This run uses the ASAP7 PDK with modified .lib files. The gates' delay, capacitance and power values were changed, so the results differ from those of the original ASAP7. The other PDK files (.lef, .gds, wire RC) are unchanged.

## src/rtl/instruction_fetch_unit.sv

```systemverilog
// Instruction fetch unit: reads 16-bit big-endian instructions as two byte
// reads from a byte-wide memory and queues them for the decoder. A valid/ready
// handshake pops the head entry. Load_PC redirects fetch and flushes the queue.
module instruction_fetch_unit #(
    parameter int          DEPTH    = 2,
    parameter logic [15:0] RESET_PC = 16'h0
) (
    input  logic        i_Clock,
    input  logic        i_Reset,      // active-low
    output logic [15:0] o_Mem_Addr,
    output logic        o_Mem_CS,     // active-low
    output logic        o_Mem_WR,
    input  logic [7:0]  i_Mem_Data,
    input  logic        i_Halt,
    input  logic        i_Load_PC,
    input  logic [15:0] i_New_PC,
    output logic        o_IR_Valid,
    output logic [15:0] o_IR_Out,
    output logic [15:0] o_IR_PC,
    input  logic        i_IR_Ready,
    output logic [15:0] o_PC_Out
);

    localparam int PTR_W = (DEPTH > 1) ? $clog2(DEPTH) : 1;
    localparam int CNT_W = $clog2(DEPTH + 1);

    typedef enum logic {
        F_HI = 1'b0,
        F_LO = 1'b1
    } state_t;

    state_t             r_state;
    logic [15:0]        r_pc;
    logic [7:0]         r_hi;
    logic [15:0]        r_hi_pc;
    logic [PTR_W-1:0]   r_rd_ptr;
    logic [PTR_W-1:0]   r_wr_ptr;
    logic [CNT_W-1:0]   r_count;
    // Each entry: {instruction word, address of its high byte}
    logic [31:0]        r_buf [DEPTH];

    state_t             w_state_next;
    logic [15:0]        w_pc_next;
    logic [7:0]         w_hi_next;
    logic [15:0]        w_hi_pc_next;
    logic [PTR_W-1:0]   w_rd_ptr_next;
    logic [PTR_W-1:0]   w_wr_ptr_next;
    logic [CNT_W-1:0]   w_count_next;
    logic               w_fetch_hi;
    logic               w_push;
    logic               w_pop;
    logic               w_valid;

    assign w_valid    = (r_count != '0);
    assign o_IR_Valid = w_valid;
    // Head is masked to zero when empty so no stale word is ever presented
    assign o_IR_Out   = w_valid ? r_buf[r_rd_ptr][31:16] : 16'h0;
    assign o_IR_PC    = w_valid ? r_buf[r_rd_ptr][15:0]  : 16'h0;
    assign o_Mem_Addr = r_pc;
    assign o_PC_Out   = r_pc;
    assign o_Mem_WR   = 1'b0;

    // Next-state, PC, queue pointer and chip-select decode
    always_comb begin
        w_state_next  = r_state;
        w_pc_next     = r_pc;
        w_hi_next     = r_hi;
        w_hi_pc_next  = r_hi_pc;
        w_rd_ptr_next = r_rd_ptr;
        w_wr_ptr_next = r_wr_ptr;
        w_count_next  = r_count;
        w_push        = 1'b0;
        w_pop         = w_valid && i_IR_Ready;
        // A slot is reserved when the high byte is fetched, so the low-byte
        // push can never find the queue full.
        w_fetch_hi    = (r_state == F_HI) && (r_count < CNT_W'(DEPTH)) && !i_Halt;
        o_Mem_CS      = 1'b1;

        if (i_Reset && (w_fetch_hi || (r_state == F_LO))) begin
            o_Mem_CS = 1'b0;
        end

        if (i_Load_PC) begin
            // Redirect wins: in-flight push and concurrent pop are dropped
            w_pc_next     = i_New_PC;
            w_state_next  = F_HI;
            w_rd_ptr_next = '0;
            w_wr_ptr_next = '0;
            w_count_next  = '0;
            w_pop         = 1'b0;
        end else begin
            case (r_state)
                F_HI: begin
                    if (w_fetch_hi) begin
                        w_hi_next    = i_Mem_Data;
                        w_hi_pc_next = r_pc;
                        w_pc_next    = r_pc + 16'd1;
                        w_state_next = F_LO;
                    end
                end
                F_LO: begin
                    w_push       = 1'b1;
                    w_pc_next    = r_pc + 16'd1;
                    w_state_next = F_HI;
                end
                default: w_state_next = F_HI;
            endcase
            if (w_push) begin
                w_wr_ptr_next = r_wr_ptr + PTR_W'(1);
            end
            if (w_pop) begin
                w_rd_ptr_next = r_rd_ptr + PTR_W'(1);
            end
            w_count_next = r_count + CNT_W'(w_push) - CNT_W'(w_pop);
        end
    end

    // Control state registers with asynchronous reset
    always_ff @(posedge i_Clock or negedge i_Reset) begin
        if (!i_Reset) begin
            r_state  <= F_HI;
            r_pc     <= RESET_PC;
            r_hi     <= 8'h0;
            r_hi_pc  <= 16'h0;
            r_rd_ptr <= '0;
            r_wr_ptr <= '0;
            r_count  <= '0;
        end else begin
            r_state  <= w_state_next;
            r_pc     <= w_pc_next;
            r_hi     <= w_hi_next;
            r_hi_pc  <= w_hi_pc_next;
            r_rd_ptr <= w_rd_ptr_next;
            r_wr_ptr <= w_wr_ptr_next;
            r_count  <= w_count_next;
        end
    end

    // Queue storage; contents need no reset because the head is masked when empty
    always_ff @(posedge i_Clock) begin
        if (w_push && i_Reset) begin
            r_buf[r_wr_ptr] <= {r_hi, i_Mem_Data, r_hi_pc};
        end
    end

endmodule
```

## config.mk

```make
export PLATFORM = asap7
export DESIGN_NAME = instruction_fetch_unit
export DESIGN_NICKNAME = d
export VERILOG_FILES = /design/src/rtl/instruction_fetch_unit.sv
export SDC_FILE = /design/constraint.sdc
export NUM_CORES = 1
export LEC_CHECK = 0
export BUFFER_PORTS_ARGS = -buffer_cell BUFx2_ASAP7_75t_R
export CORE_MARGIN = 0.5
export CORE_UTILIZATION = 48
export CORNER = TC
export DETAILED_ROUTE_END_ITERATION = 8
export PLACE_DENSITY = 0.71
export SLEW_MARGIN = 20
export SYNTH_ARGS = -nofsm -noshare
export SYNTH_HDL_FRONTEND = slang
export SYNTH_SLANG_ARGS = --single-unit
export TC_NLDM_LIB_FILES = /design/modified/asap7sc7p5t_AO_RVT_TT_nldm_211120.lib /design/modified/asap7sc7p5t_INVBUF_RVT_TT_nldm_220122.lib /design/modified/asap7sc7p5t_OA_RVT_TT_nldm_211120.lib /design/modified/asap7sc7p5t_SIMPLE_RVT_TT_nldm_211120.lib /design/modified/asap7sc7p5t_SEQ_RVT_TT_nldm_220123.lib
```

## constraint.sdc

```tcl
# times in ps, capacitances in fF
create_clock -name i_Clock -period 1120 [get_ports i_Clock]
set_input_delay 168 -clock i_Clock [delete_from_list [all_inputs] [get_ports i_Clock]]
set_output_delay 168 -clock i_Clock [all_outputs]
set_load 1 [all_outputs]
```

## asap7_excerpts/config.mk

```make
# Excerpt of asap7/config.mk
# A value set with ?= is a default, which the design's own settings replace.
export DONT_USE_CELLS          = *x1p*_ASAP7* *xp*_ASAP7*
export DONT_USE_CELLS          += SDF* ICG*
export IO_PLACER_H             ?= M4
export IO_PLACER_V             ?= M5
export PLACE_DENSITY ?= 0.60
export MIN_ROUTING_LAYER       ?= M2
export MIN_CLK_ROUTING_LAYER   ?= M4
export MAX_ROUTING_LAYER       ?= M7
```

## asap7_excerpts/tech.lef

```lef
# Excerpt of asap7/lef/asap7_tech_1x_201209.lef
LAYER M2
  TYPE ROUTING ;
  DIRECTION HORIZONTAL ;
  WIDTH 0.018 ;
  PITCH 0.045 0.036 ;
END M2
LAYER M3
  TYPE ROUTING ;
  DIRECTION VERTICAL ;
  PITCH 0.036 ;
  WIDTH 0.018 ;
END M3
LAYER M4
  TYPE ROUTING ;
  DIRECTION HORIZONTAL ;
  PITCH 0.048 ;
  WIDTH 0.024 ;
END M4
LAYER M5
  TYPE ROUTING ;
  DIRECTION VERTICAL ;
  PITCH 0.048 ;
  WIDTH 0.024 ;
END M5
LAYER M6
  TYPE ROUTING ;
  DIRECTION HORIZONTAL ;
  PITCH 0.064 ;
  WIDTH 0.032 ;
END M6
LAYER M7
  TYPE ROUTING ;
  DIRECTION VERTICAL ;
  PITCH 0.064 ;
  WIDTH 0.032 ;
  TYPE ROUTING ;
  DIRECTION VERTICAL ;
END M7
# Excerpt of asap7/lef/asap7sc7p5t_28_R_1x_220121a.lef
SITE asap7sc7p5t
  CLASS CORE ;
  SIZE 0.054 BY 0.270 ;
END asap7sc7p5t
```

## asap7_excerpts/setRC.tcl

```tcl
# Excerpt of asap7/setRC.tcl
# kohm/um and fF/um, for estimates until the routed wires are extracted.
set_layer_rc -layer M2 -resistance 4.62311E-02 -capacitance 1.84542E-01
set_layer_rc -layer M3 -resistance 3.63251E-02 -capacitance 1.53955E-01
set_layer_rc -layer M4 -resistance 2.03083E-02 -capacitance 1.89434E-01
set_layer_rc -layer M5 -resistance 1.93005E-02 -capacitance 1.71593E-01
set_layer_rc -layer M6 -resistance 1.18619E-02 -capacitance 1.76146E-01
set_layer_rc -layer M7 -resistance 1.25311E-02 -capacitance 1.47030E-01
set_wire_rc -signal -resistance 3.23151E-02 -capacitance 1.73323E-01
set_wire_rc -clock -resistance 5.13971E-02 -capacitance 1.44549E-01
```

## asap7_excerpts/modified/cells.lib

```liberty
/* modified .lib: these are not the original PDK's values */
/* An excerpt, not the whole library; the values are the modified ones that the flow read. It holds,
   for a selection of cell families, the type with the most instances after synthesis. It also
   covers part of the worst setup path after layout. Some of that path's arcs have their delay
   table, with only the index points near the path's slews and loads. Where several tables fit an
   arc's edges, the slowest sets its delay; tables that set no delay on this path are left out. The
   other tables are samples, cut to their first index points. All files have the units and
   conditions of the first. Other cells, attributes and tables are omitted. */
/* /design/modified/asap7sc7p5t_AO_RVT_TT_nldm_211120.lib (modified) */
library (asap7sc7p5t_AO_RVT_TT_nldm_211120) {
  delay_model : table_lookup;
  capacitive_load_unit (1,ff);
  leakage_power_unit : "1pW";
  time_unit : "1ps";
  voltage_unit : "1V";
  nom_voltage : 0.7;
  lu_table_template (delay_template_7x7_x1) {
    variable_1 : input_net_transition;
    variable_2 : total_output_net_capacitance;
  }
  cell (AO21x1_ASAP7_75t_R) {
    area : 0.08748;
    leakage_power () {
      value : 78.8665;
    }
    pin (Y) {
      direction : output;
      function : "(A1 * A2) + (B)";
      max_capacitance : 46.08;
      timing () {
        related_pin : "B";
        timing_sense : positive_unate;
        timing_type : combinational;
        when : "(!A1 * A2)";
        cell_fall (delay_template_7x7_x1) {
          index_1 ("20, 40, 80");
          index_2 ("5.76, 11.52");
          values ( \
            "83.5072, 120.352", \
            "92.4469, 129.335", \
            "105.516, 142.739" \
          );
        }
      }
    }
    pin (A1) {
      direction : input;
      capacitance : 0.483742;
    }
    pin (A2) {
      direction : input;
      capacitance : 0.495917;
    }
    pin (B) {
      direction : input;
      capacitance : 0.496541;
    }
  }
}
/* /design/modified/asap7sc7p5t_INVBUF_RVT_TT_nldm_220122.lib (modified) */
library (asap7sc7p5t_INVBUF_RVT_TT_nldm_211120) {
  lu_table_template (delay_template_7x7_x1) {
    variable_1 : input_net_transition;
    variable_2 : total_output_net_capacitance;
  }
  power_lut_template (power_template_7x7_x1) {
    variable_1 : input_transition_time;
    variable_2 : total_output_net_capacitance;
  }
  cell (BUFx2_ASAP7_75t_R) {
    area : 0.0729;
    leakage_power () {
      value : 162.347;
    }
    pin (Y) {
      direction : output;
      function : "A";
      max_capacitance : 92.16;
      timing () {
        related_pin : "A";
        timing_sense : positive_unate;
        timing_type : combinational;
        cell_rise (delay_template_7x7_x1) {
          index_1 ("40, 80");
          index_2 ("1.44, 2.88, 5.76");
          values ( \
            "43.1014, 48.4224, 57.9117", \
            "54.5618, 60.0413, 69.5994" \
          );
        }
      }
      internal_power () {
        related_pin : "A";
        rise_power (power_template_7x7_x1) {
          index_1 ("5, 10");
          index_2 ("1.44, 2.88");
          values ( \
            "0.172055, 0.180283", \
            "0.168447, 0.175991" \
          );
        }
      }
    }
    pin (A) {
      direction : input;
      capacitance : 0.491537;
    }
  }
  cell (INVx1_ASAP7_75t_R) {
    area : 0.04374;
    leakage_power () {
      value : 59.3442;
    }
    pin (Y) {
      direction : output;
      function : "!A";
      max_capacitance : 46.08;
    }
    pin (A) {
      direction : input;
      capacitance : 0.582732;
    }
  }
  cell (INVx2_ASAP7_75t_R) {
    area : 0.05832;
    pin (Y) {
      direction : output;
      function : "!A";
      max_capacitance : 92.16;
      timing () {
        related_pin : "A";
        timing_sense : negative_unate;
        timing_type : combinational;
        cell_fall (delay_template_7x7_x1) {
          index_1 ("160, 320");
          index_2 ("1.44, 2.88");
          values ( \
            "30.0939, 42.795", \
            "37.9939, 55.285" \
          );
        }
      }
    }
    pin (A) {
      direction : input;
      capacitance : 1.12124;
    }
  }
}
/* /design/modified/asap7sc7p5t_OA_RVT_TT_nldm_211120.lib (modified) */
library (asap7sc7p5t_OA_RVT_TT_nldm_211120) {
  lu_table_template (delay_template_7x7_x1) {
    variable_1 : input_net_transition;
    variable_2 : total_output_net_capacitance;
  }
  cell (OA21x2_ASAP7_75t_R) {
    area : 0.10206;
    leakage_power () {
      value : 99.5803;
    }
    pin (Y) {
      direction : output;
      function : "(A1 * B) + (A2 * B)";
      max_capacitance : 92.16;
      timing () {
        related_pin : "A1";
        timing_sense : positive_unate;
        timing_type : combinational;
        cell_rise (delay_template_7x7_x1) {
          index_1 ("5, 10");
          index_2 ("1.44, 2.88");
          values ( \
            "21.8763, 25.7012", \
            "23.4537, 27.276" \
          );
        }
      }
    }
    pin (A1) {
      direction : input;
      capacitance : 0.477028;
    }
    pin (A2) {
      direction : input;
      capacitance : 0.503006;
    }
    pin (B) {
      direction : input;
      capacitance : 0.492482;
    }
  }
}
/* /design/modified/asap7sc7p5t_SIMPLE_RVT_TT_nldm_211120.lib (modified) */
library (asap7sc7p5t_SIMPLE_RVT_TT_nldm_211120) {
  lu_table_template (delay_template_7x7_x1) {
    variable_1 : input_net_transition;
    variable_2 : total_output_net_capacitance;
  }
  power_lut_template (power_template_7x7_x1) {
    variable_1 : input_transition_time;
    variable_2 : total_output_net_capacitance;
  }
  cell (AND2x2_ASAP7_75t_R) {
    area : 0.08748;
    leakage_power () {
      value : 139.301;
    }
    pin (Y) {
      direction : output;
      function : "(A * B)";
      max_capacitance : 92.16;
      timing () {
        related_pin : "A";
        timing_sense : positive_unate;
        timing_type : combinational;
        cell_rise (delay_template_7x7_x1) {
          index_1 ("5, 10, 20");
          index_2 ("1.44, 2.88");
          values ( \
            "26.8816, 31.8385", \
            "28.5572, 33.4992", \
            "31.7508, 36.6844" \
          );
        }
      }
    }
    pin (A) {
      direction : input;
      capacitance : 0.420494;
    }
    pin (B) {
      direction : input;
      capacitance : 0.4579;
    }
  }
  cell (NAND2x1_ASAP7_75t_R) {
    area : 0.08748;
    leakage_power () {
      value : 55.6537;
    }
    pin (Y) {
      direction : output;
      function : "(!A) + (!B)";
      max_capacitance : 46.08;
      timing () {
        related_pin : "B";
        timing_sense : negative_unate;
        timing_type : combinational;
        cell_rise (delay_template_7x7_x1) {
          index_1 ("80, 160, 320");
          index_2 ("0.72, 1.44, 2.88");
          values ( \
            "31.64, 40.2124, 53.2987", \
            "43.88, 55.4017, 73.3893", \
            "62.2533, 77.2491, 102.212" \
          );
        }
      }
      internal_power () {
        related_pin : "B";
        rise_power (power_template_7x7_x1) {
          index_1 ("5, 10, 20");
          index_2 ("0.72, 1.44");
          values ( \
            "0.337377, 0.350798", \
            "0.324105, 0.334619", \
            "0.310975, 0.318975" \
          );
        }
      }
    }
    pin (A) {
      direction : input;
      capacitance : 0.940674;
    }
    pin (B) {
      direction : input;
      capacitance : 0.940814;
    }
  }
  cell (NOR2x1_ASAP7_75t_R) {
    area : 0.08748;
    leakage_power () {
      value : 76.3184;
    }
    pin (Y) {
      direction : output;
      function : "(!A * !B)";
      max_capacitance : 46.08;
      timing () {
        related_pin : "A";
        timing_sense : negative_unate;
        timing_type : combinational;
        cell_rise (delay_template_7x7_x1) {
          index_1 ("5, 10, 20");
          index_2 ("0.72, 1.44");
          values ( \
            "9.68598, 12.614", \
            "11.2552, 14.2064", \
            "13.7466, 17.0305" \
          );
        }
      }
    }
    pin (A) {
      direction : input;
      capacitance : 0.86117;
    }
    pin (B) {
      direction : input;
      capacitance : 0.874775;
    }
  }
  cell (OR4x1_ASAP7_75t_R) {
    area : 0.10206;
    leakage_power () {
      value : 61.2906;
    }
    pin (Y) {
      direction : output;
      function : "(A) + (B) + (C) + (D)";
      max_capacitance : 46.08;
      timing () {
        related_pin : "A";
        timing_sense : positive_unate;
        timing_type : combinational;
        cell_rise (delay_template_7x7_x1) {
          index_1 ("5, 10, 20");
          index_2 ("0.72, 1.44");
          values ( \
            "19.5699, 24.0152", \
            "22.0275, 26.4518", \
            "26.2541, 30.681" \
          );
        }
      }
    }
    pin (A) {
      direction : input;
      capacitance : 0.590213;
    }
    pin (B) {
      direction : input;
      capacitance : 0.546336;
    }
    pin (C) {
      direction : input;
      capacitance : 0.542299;
    }
    pin (D) {
      direction : input;
      capacitance : 0.56156;
    }
  }
  cell (TIEHIx1_ASAP7_75t_R) {
    area : 0.04374;
    leakage_power () {
      value : 0.885601;
    }
    pin (H) {
      direction : output;
      function : "1";
    }
  }
  cell (XNOR2x2_ASAP7_75t_R) {
    area : 0.16038;
    leakage_power () {
      value : 167.941;
    }
    pin (Y) {
      direction : output;
      function : "(A * B) + (!A * !B)";
      max_capacitance : 92.16;
      timing () {
        related_pin : "A";
        timing_sense : positive_unate;
        timing_type : combinational;
        when : "B";
        cell_rise (delay_template_7x7_x1) {
          index_1 ("5, 10");
          index_2 ("1.44, 2.88");
          values ( \
            "29.4942, 34.4718", \
            "31.0493, 36.0262" \
          );
        }
      }
    }
    pin (A) {
      direction : input;
      capacitance : 0.982382;
    }
    pin (B) {
      direction : input;
      capacitance : 0.949751;
    }
  }
}
/* /design/modified/asap7sc7p5t_SEQ_RVT_TT_nldm_220123.lib (modified) */
library (asap7sc7p5t_SEQ_RVT_TT_nldm_220123) {
  lu_table_template (delay_template_7x7) {
    variable_1 : input_net_transition;
    variable_2 : total_output_net_capacitance;
  }
  power_lut_template (passive_power_template_7x1) {
    variable_1 : input_transition_time;
  }
  cell (DFFASRHQNx1_ASAP7_75t_R) {
    area : 0.37908;
    pin (QN) {
      direction : output;
      function : "IQN";
      max_capacitance : 46.08;
      timing () {
        related_pin : "CLK";
        timing_sense : non_unate;
        timing_type : rising_edge;
        cell_rise (delay_template_7x7) {
          index_1 ("40, 80, 160");
          index_2 ("2.88, 5.76, 11.52");
          values ( \
            "142.256, 168.777, 214.414", \
            "157.113, 183.634, 229.304", \
            "177.293, 203.818, 249.397" \
          );
        }
      }
    }
    pin (CLK) {
      direction : input;
      capacitance : 0.421238;
    }
    pin (D) {
      direction : input;
      capacitance : 0.511128;
    }
    pin (RESETN) {
      direction : input;
      capacitance : 0.673209;
    }
    pin (SETN) {
      direction : input;
      capacitance : 0.9823;
    }
    ff (IQN,IQNN) {
      clear : "!SETN";
      clocked_on : "CLK";
      next_state : "!D";
      preset : "!RESETN";
    }
  }
  cell (DFFHQNx1_ASAP7_75t_R) {
    area : 0.2916;
    leakage_power () {
      value : 204.466;
    }
    pin (QN) {
      direction : output;
      function : "IQN";
      max_capacitance : 46.08;
    }
    pin (CLK) {
      direction : input;
      capacitance : 0.43201;
      internal_power () {
        when : "(!D * !QN)";
        fall_power (passive_power_template_7x1) {
          index_1 ("5, 10, 20");
          values ( \
            "0.59679, 0.593221, 0.587086" \
          );
        }
      }
    }
    pin (D) {
      direction : input;
      capacitance : 0.508528;
    }
    ff (IQN,IQNN) {
      clocked_on : "CLK";
      next_state : "!D";
    }
  }
}
```

Results with the modified .lib:
== Cells and area after synthesis, for the excerpt's cell types ==
Cells by type
  BUFx2: number 86, area of all instances 6.269 µm²
  NAND2x1: number 80, area of all instances 6.998 µm²
  DFFHQNx1: number 64, area of all instances 18.662 µm²
  INVx1: number 59, area of all instances 2.581 µm²
  DFFASRHQNx1: number 45, area of all instances 17.059 µm²
  OA21x2: number 43, area of all instances 4.389 µm²
  AND2x2: number 42, area of all instances 3.674 µm²
  AO21x1: number 32, area of all instances 2.799 µm²
  NOR2x1: number 21, area of all instances 1.837 µm²
  OR4x1: number 13, area of all instances 1.327 µm²
  XNOR2x2: number 2, area of all instances 0.321 µm²
  INVx2: number 1, area of all instances 0.058 µm²
  TIEHIx1: number 1, area of all instances 0.044 µm²
  types not in the excerpt (24): number 114, area of all instances 14.172 µm²
  all cells: number 603, area of all instances 80.190 µm²

== Slew, load and delay along the final worst setup path ==
Extracted parasitics: loads include the wires, and delays are computed at the effective capacitance, not at the whole load.
Launch
  kind: register to output
  launch clock arrival: 106.2 ps
Arc by arc
  DFFASRHQNx1: timing arc CLK to QN, transitions rise to rise, wire delay to the input 0.0 ps, slew at the input 44.7 ps, fanout 10, output load 8.65 fF, cell delay 192.5 ps
  INVx2: timing arc A to Y, transitions rise to fall, wire delay to the input 1.3 ps, slew at the input 170.9 ps, fanout 4, output load 2.60 fF, cell delay 41.0 ps
  AO21x1: timing arc B to Y, transitions fall to fall, wire delay to the input 0.1 ps, slew at the input 53.2 ps, fanout 7, output load 6.13 fF, cell delay 98.5 ps
  NAND2x1: timing arc B to Y, transitions fall to rise, wire delay to the input 1.5 ps, slew at the input 95.7 ps, fanout 1, output load 0.59 fF, cell delay 32.3 ps
  BUFx2: timing arc A to Y, transitions rise to rise, wire delay to the input 0.0 ps, slew at the input 44.0 ps, fanout 1, output load 1.13 fF, cell delay 43.1 ps
End of the path
  arrival time: 516.6 ps
  required time: 952.0 ps
  setup slack: 435.4 ps

Results with the modified .lib:
==> results by group <==
Status
  – Status: complete, no violations

STA
  – Slew Viols, Final: 0
  – Clk_skew: 7.01 ps
  – Slew @ Worst Pin: 197 ps
  – Max Fclk: 1460 MHz
  – Accumulated negative setup slack: 0 ps
  – Final-report hold violation count: 0
  – Final min period: 685 ps
  – Slew headroom: 38.5%
  – Final setup vio count: 0
  – Final worst-path cycle share: 61.1%
  – RSZ-0062 raised after global routing: no

Final layout
  – Area of the multi-input gates: 34.7 µm²
  – # fillers: 874
  – Final core occ: 53.6%
  – Most frequent cells in the layout: 94 x BUFx2, 80 x NAND2x1, 64 x DFFHQNx1
  – ANT cells: 0
  – Post-synthesis to final-layout area growth: 8.98%
  – Seq. cell area: 35.7 µm²
  – Final nets: 700
  – Cell area after layout: 87.4 µm²
  – Proportion of layout cells with a drive suffix above 1: 38.0%
  – Commonest non-fill, non-tap cell in the layout: BUFx2

Global routing
  – Pin count of the biggest net entering global routing: 39
  – Total GRT Usage: 8.93%
  – Vias in the first global route: 4842
  – First-pass GRT wire length: 2.25 mm
  – Grt total ovfl: 0

Detailed routing
  – Vias per cell: 6.69
  – Routed wire length on M3: 649 µm
  – M4 WL: 92 µm
  – Final wirelength: 1.37 mm
  – Vias: 5148
  – First drt pass iteration count: 4
  – WL M2: 567 µm
  – # DRC: 0
  – Initial detailed-routing violation count: 150
  – Final ANT Viol Nets: 0
  – DR WL/cell: 1.78 µm

Clock tree
  – Root Buffer: BUFx4
  – H-tree Lvls: 3
  – Clk buf depth: 2
  – Clk sink count: 109
  – CTS Hold Bufs: 0
  – Post-CTS setup buffer count: 0
  – Clock transition at the registers of the reported paths: 45 ps
  – PostCTS Resize Cnt: 0
  – CTS buffer count: 9
  – Clock latency on the worst-skew pair: 107 ps
  – CTS tree: done

Synthesis
  – Yosys top cell by area: DFFHQNx1
  – Yosys cell types: 37
  – Seq/Total Area, Yosys: 44.5%
  – Yosys top cell area share: 23.3%
  – Synth async-reset ratio: 41.3%
  – Mapped Avg Cell Area: 0.133 µm²
  – Main area contributors after synthesis: DFFHQNx1 23%, DFFASRHQNx1 21%, NAND2x1 8.7%, BUFx2 7.8%, OA21x2 5.5%
  – Top FF cell, synth: DFFHQNx1
  – Cells after Synth: 603
  – Area of the mapped netlist: 80.2 µm²
  – Yosys reg bits: 109
  – Synth warnings: 1

Worst setup path
  – Type of origin of the critical path: flop
  – Max FO, Critical Path: 10
  – WS Path Type: flop to output pin
  – CP Data Required Time: 952 ps
  – Reg2Reg Depth: 4
  – CP Capture Type: output pin
  – R2R Setup Slk: 529 ps
  – Worst Path Arrival: 517 ps
  – R2r endpoint: r_buf[1][8]
  – Worst r2r src: r_state

Placement
  – # port buffers: 94
  – Post-DP HPWL: 1.00 mm
  – Post-placement cell area: 85.8 µm²
  – Final Wtd Congestion: 0.537

Power
  – Pwr/cell area: 3500 nW/µm²
  – LEAKAGE: 58.0 nW
  – Worst vdd rail ir drop: 0.762 mV
  – Final total power: 0.306 mW

Die
  – Die Ht: 13.9 µm
  – Starting Density: 49.2%
  – Die ar.: 194 µm²
  – Rows: 47
  – Core area: 163 µm²
  – Io pins: 96
  – Chip Width: 13.9 µm

Flow run
  – Total of max-cap violations: 0

Worst hold path
  – Worst hold path type: input port to asynchronous set/reset pin
synthesized netlist by cell type, types with 4 or more instances:
cell type,instances
OR4x1,13
AND2x2,42
AOI21x1,27
OR5x1,4
AO31x2,5
DFFASRHQNx1,45
NAND2x1,80
OA211x2,36
BUFx2,86
OA21x2,43
AO21x1,32
NOR2x1,21
DFFHQNx1,64
INVx1,59
OR3x1,6
power by group:
group / internal [mW] / switching (mW)
registers: 0.153 / 0.0185
logic: 0.0499 / 0.0296
clock network: 0.0213 / 0.0341
per-layer routing:
layer	vias up	part of all wire, %	GRT usage [%]
M1	2018	-	-
M2	2810	41	21.7
M3	251	47	16.7
M4	69	6.7	2.01
M5	0	4.2	3.60
M6	0	0	0
M7	-	0	0
metrics by stage:
stage	setup WS, ps	cells	hold slack [ps]
floorplan	617	647	105
CTS	433	770	32.4
detailed placement	424	754	107
finish	435	770	35.8
global route	409	770	27.8
global placement	439	751	107
logic make-up (layout without fill, tap and decap cells):
kind of cell	after synthesis	count (layout)	share of synthesized area, %
other	2	46	0.109
DFF	109	109	44.5
buffers and inverters	153	182	12.1
xor gates and xnor gates	3	3	0.600
and+or+nand+nor	180	180	20.5
AOI/OAI and AO/OA	156	156	22.2
flip-flops by register name, summed over array words and instances, names as in the netlist:
name / cells
o_Mem_Addr: 16
r_rd_ptr: 1
r_hi_pc: 16
r_state: 1
r_buf: 64
r_count: 2
r_wr_ptr: 1
r_hi: 8
worst max-delay path: stages (launching register included):
cell and delay, ps:
DFFASRHQNx1 192, INVx2 41, AO21x1 98, NAND2x1 32
BUFx2 43
cell type report:
cell class	count	share of cell area, %
flip-flops and latches	109	40.9
multi-input cells	339	39.7
repair buffers	105	9.11
well taps	94	3.14
inverters	61	3.12
tie cells	46	2.30
clock buffers	12	1.45
clock inverters	4	0.317
how the worst max path moves through the flow:
stage	start	to	slack, ps
2_1_floorplan	r_rd_ptr	o_IR_Out[14]	617
4_1_cts	r_count[1]	o_IR_PC[0]	433
6_report	r_state	o_Mem_CS	435
5_1_grt	r_state	o_Mem_CS	409
3_3_place_gp	i_Load_PC	r_buf[0][7]	439
3_5_place_dp	i_Load_PC	r_buf[0][11]	424
Power figures use the tool's default switching activity.
